<file path="config.mk">
export PLATFORM = asap7
export DESIGN_NAME = pcie_turnoff_ctrl
export DESIGN_NICKNAME = d
export VERILOG_FILES = /design/src/rtl/pcie_turnoff_ctrl.sv
export SDC_FILE = /design/constraint.sdc
export NUM_CORES = 1
export LEC_CHECK = 0
export BUFFER_PORTS_ARGS = -buffer_cell BUFx2_ASAP7_75t_R
export CAP_MARGIN = 10
export CORE_ASPECT_RATIO = 1.1
export CORE_UTILIZATION = 50
export CORNER = BC
export CTS_BUF_LIST = BUFx2_ASAP7_75t_R BUFx4_ASAP7_75t_R BUFx8_ASAP7_75t_R
export CTS_CLUSTER_SIZE = 16
export DETAILED_ROUTE_END_ITERATION = 16
export GPL_TIMING_DRIVEN = 1
export PLACE_DENSITY = 0.82
export SLEW_MARGIN = 20
export SYNTH_ARGS = -nofsm -noshare
export SYNTH_HDL_FRONTEND = slang
export SYNTH_SLANG_ARGS = --single-unit
</file>
<file path="constraint.sdc">
# times in ps, capacitances in fF
create_clock -name clk -period 300 [get_ports clk]
set_input_delay 45 -clock clk [delete_from_list [all_inputs] [get_ports clk]]
set_output_delay 45 -clock clk [all_outputs]
set_load 2 [all_outputs]
</file>
<file path="src/rtl/pcie_turnoff_ctrl.sv">
// pcie_turnoff_ctrl: multi-channel PCIe turn-off controller.
// Per-channel saturating counters track outstanding completions. On
// PME_Turn_Off the FSM raises trn_hold_o, waits for every counter to drain,
// then acknowledges on cfg_turnoff_ok_n_o until the request is released.
// Optional feature macro: PCIE_TURNOFF_TMO_EN (adds a drain timeout).
//
//   state | meaning
//   ------+---------------------------------------------------------
//   IDLE  | normal operation, no turn-off request
//   DRAIN | turn-off requested, hold asserted, waiting for counters
//   ACK   | drained (or timed out), turn-off acknowledged

module pcie_turnoff_ctrl #(
  parameter int G_CH_COUNT = 2,
  parameter int G_PEND_W   = 4,
  parameter int G_TMO_W    = 16,
  parameter logic [G_TMO_W-1:0] G_TMO_VAL = 16'hFFFF
) (
  input  logic                           clk,
  input  logic                           rst,
  input  logic [G_CH_COUNT-1:0]          req_compl_i,
  input  logic [G_CH_COUNT-1:0]          compl_done_i,
  input  logic                           cfg_to_turnoff_n_i,
  output logic                           cfg_turnoff_ok_n_o,
  output logic                           trn_hold_o,
  output logic                           pend_any_o,
  output logic [G_CH_COUNT*G_PEND_W-1:0] pend_cnt_o,
  output logic                           err_ovf_o,
  output logic                           err_unf_o,
  output logic                           tmo_o,
  output logic [1:0]                     state_o
);

  typedef enum logic [1:0] {
    ST_IDLE  = 2'd0,
    ST_DRAIN = 2'd1,
    ST_ACK   = 2'd2
  } state_t;

  state_t                          state_q, state_d;
  logic [G_CH_COUNT*G_PEND_W-1:0]  cnt_q, cnt_d;
  logic [G_PEND_W-1:0]             cur;
  logic                            pend_any_q;
  logic                            ovf_hit, unf_hit;
  logic                            ovf_q, unf_q, tmo_q;
  logic                            tmo_hit;

  // Next value of every pending counter; saturation attempts raise error hits.
  always_comb begin
    cnt_d   = cnt_q;
    cur     = '0;
    ovf_hit = 1'b0;
    unf_hit = 1'b0;
    for (int i = 0; i < G_CH_COUNT; i++) begin
      cur = cnt_q[i*G_PEND_W +: G_PEND_W];
      if (req_compl_i[i] && !compl_done_i[i]) begin
        if (cur == {G_PEND_W{1'b1}}) ovf_hit = 1'b1;
        else cnt_d[i*G_PEND_W +: G_PEND_W] = cur + 1'b1;
      end else if (compl_done_i[i] && !req_compl_i[i]) begin
        if (cur == '0) unf_hit = 1'b1;
        else cnt_d[i*G_PEND_W +: G_PEND_W] = cur - 1'b1;
      end
    end
  end

`ifdef PCIE_TURNOFF_TMO_EN
  logic [G_TMO_W-1:0] tmo_cnt_q;

  assign tmo_hit = (state_q == ST_DRAIN) && pend_any_q && (tmo_cnt_q == G_TMO_VAL);

  // Timeout counter: cleared on DRAIN entry, advances every DRAIN cycle.
  always_ff @(posedge clk) begin
    if (rst) begin
      tmo_cnt_q <= '0;
    end else if (state_q != ST_DRAIN && state_d == ST_DRAIN) begin
      tmo_cnt_q <= '0;
    end else if (state_q == ST_DRAIN) begin
      tmo_cnt_q <= tmo_cnt_q + 1'b1;
    end
  end
`else
  // Without the timeout the drain waits indefinitely; the parameters stay
  // in the port list so both builds share one instantiation.
  logic [G_TMO_W-1:0] tmo_val_unused;
  assign tmo_val_unused = G_TMO_VAL;
  assign tmo_hit        = 1'b0;
`endif

  // Next-state logic; withdrawal of the request always wins.
  always_comb begin
    state_d = state_q;
    case (state_q)
      ST_IDLE: begin
        if (!cfg_to_turnoff_n_i) state_d = ST_DRAIN;
      end
      ST_DRAIN: begin
        if (cfg_to_turnoff_n_i)  state_d = ST_IDLE;
        else if (!pend_any_q)    state_d = ST_ACK;
        else if (tmo_hit)        state_d = ST_ACK;
      end
      ST_ACK: begin
        if (cfg_to_turnoff_n_i)  state_d = ST_IDLE;
      end
      default: state_d = ST_IDLE;
    endcase
  end

  // State, counters and sticky flags.
  always_ff @(posedge clk) begin
    if (rst) begin
      state_q    <= ST_IDLE;
      cnt_q      <= '0;
      pend_any_q <= 1'b0;
      ovf_q      <= 1'b0;
      unf_q      <= 1'b0;
      tmo_q      <= 1'b0;
    end else begin
      state_q    <= state_d;
      cnt_q      <= cnt_d;
      pend_any_q <= |cnt_d;
      if (ovf_hit) ovf_q <= 1'b1;
      if (unf_hit) unf_q <= 1'b1;
      if (tmo_hit && !cfg_to_turnoff_n_i) tmo_q <= 1'b1;
    end
  end

  assign cfg_turnoff_ok_n_o = (state_q != ST_ACK);
  assign trn_hold_o         = (state_q == ST_DRAIN) || (state_q == ST_ACK);
  assign pend_any_o         = pend_any_q;
  assign pend_cnt_o         = cnt_q;
  assign err_ovf_o          = ovf_q;
  assign err_unf_o          = unf_q;
  assign tmo_o              = tmo_q;
  assign state_o            = state_q;

endmodule

</file>
==> run_results.csv, run 1 <==
group,metric,value,unit
outcome,status,"completed",
drt,drtIter0Drc,22,
synth,yosysMostFrequentCell,"INVx1",
synth,yosys_warnings,1,
drt,drcViolationCount,0,
timing,skew,2.04,ps
drt,m2Wirelength,97,µm
timing,hold_ws,20.9,ps
worst_hold_path,min_path_type,"primary input to register",
clock_network,cts_buffers,3,
global_route,grt_pass1_wl,438,µm
synth,yosys.area.top_type,"DFFHQNx1",
timing,worst_slack,120,ps
floorplanning,core,27.4,µm²
drt,m4_length,23,µm
worst_setup_path,cp.required,255,ps
synth,synth_seq_cells,13,
timing,finalCriticalPeriod,180,ps
final_layout,area_growth,14.2,%
clock_network,clock_latency,31,ps
worst_setup_path,cp-start-kind,"register",
global_route,overflow,0,
floorplanning,die_h,7.67,µm
global_route,grt_pass1_vias,1075,
synth,synthArstFlopShare,0,
clock_network,cts.clk_slew.worst_paths,18,ps
clock_network,clockBufferDepth,2,
clock_network,clockRootBuffer,"BUFx2",
clock_network,cts_num_sinks,13,
final_layout,drive_gt1_frac,0.387,
timing,min_period_over_period,0.601,
floorplanning,die_w,7.15,µm
drt,wirelength,270,µm
global_route,grt_util_all_layers,0.0634,
place,place_congestion,0.476,
synth,yosysSeqAreaShare,0.260,
final_layout,nFillCells,159,
floorplanning,placementRows,20,
drt,m3_length,136,µm
timing,fmax,5550,MHz
clock_network,htreeDepth,1,
floorplanning,io_pins,23,
place,port_buffers,21,
worst_setup_path,end_kind,"output port",
timing,hold_violations,0,
synth,ys_top_cells_by_count,"17 x INVx1, 13 x DFFHQNx1, 8 x OR3x1",
synth,synthTopCellsByArea,"DFFHQNx1 26%, OAI21x1 5.6%, INVx1 5.1%",
clock_network,cts_tree,"done",
synth,postSynthAreaPerCell,0.114,µm²
synth,synthDominantCellAreaShare,0.260,
drt,ant_nets,0,
floorplanning,die_area,54.8,µm²
clock_network,cts-resized-gates,0,
synth,syn_nets,135,
timing,setup_viol,0,
place,pre_cts_ws,117,ps
final_layout,fin_nets,150,
timing,rsz0062_at_grt,"false",
place,dp_hpwl,214,µm
clock_network,hold_buffers,0,
global_route,grt_max_degree,13,
drt,num_vias,1132,
worst_setup_path,cp_max_fo,9,
synth,yosysUniqueCellTypes,32,
synth,syn-cell-area,14.6,µm²
synth,synth_flop_cell,"DFFHQNx1",
floorplanning,initial_core_util,0.532,
timing,finalSetupTns,0,ps
timing,maxSlewViolCount,0,
timing,tightest_slew,70.8,ps
power_and_ir_drop,power_density,9630,nW/µm²
worst_setup_path,path_class,"register to output port",
flow_run,drv_cap,0,
drt,wl_per_cell,1.48,µm
final_layout,num_antenna_cells,0,
clock_network,postCtsSetupBuffers,0,
timing,relSlewSlack,0.779,
worst_setup_path,crit_chain,"INVx2 > BUFx2",
drt,viasPerCell,6.22,
power_and_ir_drop,leakagePower,10.4,nW
drt,drt_pass1_iterations,3,
worst_setup_path,worstPathArrival,135,ps
power_and_ir_drop,vdd_drop_max,0.00371,V
worst_setup_path,cp_slowest_stage_delay,59,ps
worst_setup_path,critPathSlowestCell,"DFFHQNx1",
synth,synth_cells,128,
[cell usage in the layout (no fill, tap or decap), drive strengths merged, types with 2 or more instances in the layout]
master and instances:
AND2 7, OA21 6, DFFHQN 13, AND4 3, NOR2 6, XOR2 2
INV 19, AO21 6, OR2 3, OAI21 7, BUF 25, OA31 2
OA211 6, AND3 6, OR4 7, NAND2 7, OR3 8
[registers in the layout, summed over array words and instances, names as in the netlist]
register	cells
err_unf_o	1
state_o	2
err_ovf_o	1
pend_any_o	1
pend_cnt_o	8
[cells by family after synthesis]
family | Yosys count | synth area share
xor gates and xnor gates | 2 | 0.0220
AOI/OAI and AO/OA | 34 | 0.285
and+or+nand+nor | 48 | 0.309
other | 1 | 0.00300
buffers and inverters | 30 | 0.122
DFF | 13 | 0.260
[stage by stage]
step                      area (µm²)  std cells  power [mW]  utilization
after detailed placement        16.4        178       0.123        0.597
after global placement          16.4        178       0.122        0.597
final                           16.7        182       0.160        0.608
after CTS                       16.7        182       0.161        0.608
after floorplan                 14.6        128       0.117            -
after global routing            16.7        182       0.165        0.608
[final cells by class]
class | count | area (µm²) | share of cell area
Clock buffer | 4 | 0.292 | 0.0175
Inverter | 19 | 0.860 | 0.0516
Multi-Input combinational cell | 84 | 8.98 | 0.539
Sequential cell | 13 | 3.79 | 0.227
Tap cell | 40 | 1.17 | 0.0700
Tie cell | 1 | 0.0437 | 0.00262
Timing Repair Buffer | 21 | 1.53 | 0.0919
[routing by layer]
layer	global-route usage	part of all wire	vias up
M1	-	-	466
M2	0.134	0.36	577
M3	0.122	0.50	73
M4	0.0224	0.085	16
M5	0.0333	0.044	0
M6	0	0	0
M7	0	0	-
[power breakdown]
| part | switching (mW) | internal, mW |
|---|---|---|
| registers | 0.00505 | 0.0699 |
| clock network | 0.0217 | 0.0177 |
| logic | 0.0229 | 0.0232 |
| total | 0.0496 | 0.111 |
[worst max-delay path, delay by kind of cell, from the launching register on]
family	cells	cell delay (ps)
flip-flops	1	59
buffers and inverters	2	44
[worst paths after layout]
check / to / from / depth (start not counted) / slack (ps)
max: pend_cnt_o[0] / pend_cnt_o[0] / 2 / 120
min: state_o[1] / cfg_to_turnoff_n_i / 2 / 21
max reg2reg: pend_any_o / pend_cnt_o[0] / 5 / 121
min reg2reg: err_ovf_o / err_ovf_o / 2 / 51
(Power assumes the default switching activity.)
==> run 2: changes to the inputs <==
==> constraint.sdc (replaced) <==
# times in ps, capacitances in fF
create_clock -name clk -period 170 [get_ports clk]
set_input_delay 25.5 -clock clk [delete_from_list [all_inputs] [get_ports clk]]
set_output_delay 25.5 -clock clk [all_outputs]
set_load 2 [all_outputs]
==> run_results.csv, run 2 (same netlist as run 1, synthesis figures left out) <==
group,metric,value,unit
outcome,status,"completed",
clock_network,clockBufferDepth,2,
final_layout,layout_common_cells,"25 x BUFx2, 17 x INVx1, 12 x DFFHQNx1, 11 x BUFx3, 8 x OR3x1",
global_route,grt_max_degree,9,
final_layout,seq_area,3.81,µm²
place,pre_cts_ws,2.72,ps
timing,setup_viol,0,
timing,tightest_slew,41.8,ps
timing,maxSlewViolCount,0,
place,dp_hpwl,239,µm
final_layout,final_common_cell,"BUFx2",
worst_setup_path,cp_slowest_stage_delay,52,ps
clock_network,htreeDepth,1,
clock_network,cts.clk_slew.worst_paths,18,ps
flow_run,drv_cap,0,
worst_setup_path,critPathSlowestCell,"DFFHQNx2",
global_route,overflow,0,
timing,rsz0062_at_grt,"false",
drt,ant_nets,0,
clock_network,cts_tree,"done",
timing,fmax,6020,MHz
drt,wirelength,299,µm
worst_setup_path,worstPathArrival,195,ps
timing,skew,2.29,ps
timing,hold_violations,0,
timing,min_period_over_period,0.977,
worst_setup_path,cp.required,199,ps
drt,drtIter0Drc,33,
drt,num_vias,1203,
global_route,grt_pass1_vias,1154,
timing,finalCriticalPeriod,166,ps
worst_setup_path,cp_max_fo,5,
clock_network,clockRootBuffer,"BUFx2",
final_layout,area_growth,20.9,%
floorplanning,io_pins,23,
clock_network,cts_num_sinks,13,
drt,drt_pass1_iterations,2,
floorplanning,core,27.4,µm²
worst_setup_path,crit_chain,"OR2x6 > OR4x1 > OA211x2 > AO211x2 > OA31x2",
timing,relSlewSlack,0.869,
place,port_buffers,21,
final_layout,largest_reg_flops,8,
global_route,grt_pass1_wl,489,µm
clock_network,clock_latency,31,ps
floorplanning,die_h,7.67,µm
power_and_ir_drop,power_density,16400,nW/µm²
clock_network,cts_buffers,3,
drt,drcViolationCount,0,
drt,wl_per_cell,1.55,µm
final_layout,fin_nets,161,
global_route,grt_util_all_layers,0.0690,
worst_setup_path,cp-start-kind,"register",
floorplanning,initial_core_util,0.532,
final_layout,nFillCells,153,
worst_setup_path,path_class,"register to register",
floorplanning,die_w,7.15,µm
timing,finalSetupTns,0,ps
place,place_congestion,0.509,
power_and_ir_drop,vdd_drop_max,0.00764,V
final_layout,drive_gt1_frac,0.438,
power_and_ir_drop,p_total,290,µW
worst_hold_path,min_path_type,"primary input to register",
final_layout,multi_input_area,8.98,µm²
final_layout,num_antenna_cells,0,
drt,viasPerCell,6.23,
floorplanning,placementRows,20,
timing,worst_slack,3.99,ps
power_and_ir_drop,leakagePower,11.7,nW
floorplanning,die_area,54.8,µm²
clock_network,postCtsSetupBuffers,0,
worst_setup_path,end_kind,"register",
-- run 2: cell count changes in the layout (fill, tap and decap cells not counted) --
cell      previous run  this run
BUFx3                0        11
DFFHQNx1            13        12
DFFHQNx2             0         1
-- run 2: worst paths after layout --
kind / slack (ps) / cells past startpoint / startpoint / to
worst max-delay path: 4 / 5 / pend_cnt_o[5] / pend_any_o
worst min-delay path: 3 / 2 / cfg_to_turnoff_n_i / state_o[1]
worst max register to register: 4 / 5 / pend_cnt_o[5] / pend_any_o
worst min register to register: 52 / 2 / err_ovf_o / err_ovf_o
-- run 2: metrics by stage --
stage | instances | hold WS [ps] | cell area, µm² | util
floorplan | 128 | 21.3 | 14.6 | -
global placement | 189 | 36.5 | 17.3 | 0.632
detailed placement | 189 | 37.0 | 17.3 | 0.632
CTS | 193 | 2.81 | 17.6 | 0.643
global route | 193 | 1.42 | 17.6 | 0.644
finish | 193 | 3.05 | 17.6 | 0.644
-- run 2: timing repair --
item,CTS,global route
gates resized for setup,0,1
hold buffers,0,0
endpoints found under the setup margin,0,1
-- run 2: critical path: cells and delay by family (launching register included) --
family | cells | cell delay [ps]
AND/OR/NAND/NOR | 2 | 50
flip-flops | 1 | 52
AO/OA/AOI/OAI | 3 | 61
-- run 2: power breakdown --
part / total, mW / leakage (nW) / switching, mW / internal, mW
clock network: 0.0690 / 0.174 / 0.0377 / 0.0313
logic: 0.0922 / 9.40 / 0.0461 / 0.0460
registers: 0.129 / 2.16 / 0.00531 / 0.123
total: 0.290 / 11.7 / 0.0891 / 0.201
-- run 2: cell type report --
| type | instances | share of cell area |
|---|---|---|
| sequential | 13 | 0.216 |
| inverter | 19 | 0.0488 |
| tie | 1 | 0.00248 |
| clock buffer | 4 | 0.0165 |
| tap | 40 | 0.0661 |
| multi-input combinational | 84 | 0.509 |
| timing repair buffer | 32 | 0.141 |
-- run 2: metal layers --
metal | routed length (µm) | GRT usage
M7 | 0 | 0
M6 | 0 | 0
M5 | 9 | 0.0178
M4 | 31 | 0.0309
M3 | 153 | 0.140
M2 | 105 | 0.147
==> run 3: changes to the inputs <==
--- a/config.mk
+++ b/config.mk
@@ -11,9 +11,10 @@
 export CORE_UTILIZATION = 50
 export CORNER = BC
 export CTS_BUF_LIST = BUFx2_ASAP7_75t_R BUFx4_ASAP7_75t_R BUFx8_ASAP7_75t_R
+export CTS_CLUSTER_DIAMETER = 15
 export CTS_CLUSTER_SIZE = 16
 export DETAILED_ROUTE_END_ITERATION = 16
-export GPL_TIMING_DRIVEN = 1
+export GPL_TIMING_DRIVEN = 0
 export PLACE_DENSITY = 0.82
 export SLEW_MARGIN = 20
 export SYNTH_ARGS = -nofsm -noshare
==> run_results.csv, run 3 (same netlist as run 1, synthesis figures left out) <==
group,metric,value,unit
global_route,grt_util_all_layers,0.0604,
timing,hold_violations,0,
final_layout,final_common_cell,"BUFx2",
timing,tightest_slew,41.1,ps
flow_run,drv_cap,0,
clock_network,cts_buffers,3,
power_and_ir_drop,combinationalPowerShare,0.331,
clock_network,hold_buffers,0,
place,pre_cts_ws,-0.203,ps
timing,min_period_over_period,0.973,
final_layout,area_growth,20.3,%
worst_setup_path,crit_chain,"BUFx6f > OR2x6 > OR4x1 > OA211x2 > AO211x2 > OA31x2",
drt,wirelength,258,µm
floorplanning,die_area,54.8,µm²
place,dp.cells,185,
worst_hold_path,min_path_type,"primary input to register",
clock_network,cts_tree,"done",
place,dp_hpwl,206,µm
timing,rsz0062_at_grt,"false",
final_layout,multi_input_area,8.98,µm²
timing,hold_ws,1.08,ps
final_layout,fin_util,0.640,
worst_setup_path,path_class,"register to register",
floorplanning,initial_core_util,0.532,
power_and_ir_drop,leakagePower,11.6,nW
global_route,grt_pass1_wl,436,µm
final_layout,drive_gt1_frac,0.428,
drt,num_vias,1162,
power_and_ir_drop,vdd_drop_max,0.00687,V
place,place_area,17.0,µm²
final_layout,num_antenna_cells,0,
drt,wl_per_cell,1.34,µm
floorplanning,placementRows,20,
worst_setup_path,cp-start-kind,"register",
clock_network,cts_num_sinks,13,
final_layout,fin_nets,160,
global_route,grt_max_degree,11,
drt,drt_pass1_iterations,2,
worst_setup_path,cp_max_fo,7,
global_route,overflow,0,
drt,drcViolationCount,0,
floorplanning,die_h,7.67,µm
worst_setup_path,cp_slowest_stage_delay,40,ps
floorplanning,die_w,7.15,µm
power_and_ir_drop,p_sw_frac,0.316,
final_layout,nFillCells,160,
timing,finalSetupTns,0,ps
timing,fmax,6050,MHz
power_and_ir_drop,p_int,197,µW
timing,skew,2.08,ps
timing,relSlewSlack,0.872,
clock_network,clockRootBuffer,"BUFx2",
final_layout,stdcell_count,192,
clock_network,clock_latency,31,ps
power_and_ir_drop,p_total,288,µW
place,port_buffers,17,
timing,finalCriticalPeriod,165,ps
timing,setup_viol,0,
power_and_ir_drop,switchingPower,90.8,µW
power_and_ir_drop,p_seq_frac,0.440,
worst_setup_path,r2r_slack,5,ps
final_layout,largest_reg_flops,8,
place,place_congestion,0.475,
worst_setup_path,critPathBufInv,1,
worst_setup_path,cp.required,202,ps
final_layout,seq_area,3.79,µm²
worst_setup_path,end_kind,"register",
drt,ant_nets,0,
drt,viasPerCell,6.05,
drt,drtIter0Drc,3,
clock_network,cts.clk_slew.worst_paths,19,ps
clock_network,htreeDepth,1,
outcome,status,"completed",
worst_setup_path,critPathSlowestCell,"DFFHQNx1",
timing,maxSlewViolCount,0,
power_and_ir_drop,p_clk_frac,0.229,
worst_setup_path,cp_top_family,"compound AO/OA/AOI/OAI gates",
clock_network,clockBufferDepth,2,
floorplanning,io_pins,23,
timing,worst_slack,4.67,ps
worst_setup_path,worstPathArrival,198,ps
final_layout,layout_common_cells,"27 x BUFx2, 17 x INVx1, 13 x DFFHQNx1, 8 x OR3x1",
floorplanning,core,27.4,µm²
global_route,grt_pass1_vias,1059,
power_and_ir_drop,power_density,16400,nW/µm²
final_layout,fin_area,17.6,µm²
## run 3: changes by cell type in the layout (fill, tap and decap cells not counted)
cell / delta
INVx3: +1
BUFx6f: +1
DFFHQNx2: -1
BUFx2: +2
DFFHQNx1: +1
BUFx3: -5
## run 3: path summary, 6_finish.rpt
path                            from          to  depth (start not counted)
setup reg to reg       pend_cnt_o[4]  pend_any_o                          6
hold reg to reg            err_ovf_o   err_ovf_o                          2
setup / recovery       pend_cnt_o[4]  pend_any_o                          6
hold / removal    cfg_to_turnoff_n_i  state_o[1]                          2
## run 3: routing by layer
layer / global-route usage / routed length [µm]
M2: 0.130 / 92
M3: 0.121 / 131
M6: 0 / 0
M4: 0.0231 / 22
M5: 0.0202 / 11
M7: 0 / 0
## run 3: what timing repair did
item | 4_1_cts | 5_1_grt
endpoints found under the setup margin | 0 | 1
resized for setup | 0 | 1
setup buffers | 0 | 3
## run 3: power by group through the flow
stage | logic (mW) | clock network [mW] | registers [mW]
3_5_place_dp | 0.0911 | 0 | 0.131
6_report | 0.0952 | 0.0659 | 0.126
5_1_grt | 0.0991 | 0.0709 | 0.127
4_1_cts | 0.0913 | 0.0674 | 0.126
2_1_floorplan | 0.0763 | 0 | 0.130
3_3_place_gp | 0.0898 | 0 | 0.131
## run 3: cell type report
| cell class | instances | area share |
|---|---|---|
| multi-input cells | 84 | 0.512 |
| flip-flops and latches | 13 | 0.216 |
| repair buffers | 20 | 0.0855 |
| well taps | 40 | 0.0664 |
| plain buffers | 11 | 0.0523 |
| inverters | 19 | 0.0498 |
| clock buffers | 3 | 0.0125 |
| clock inverters | 1 | 0.00332 |
| tie cells | 1 | 0.00249 |
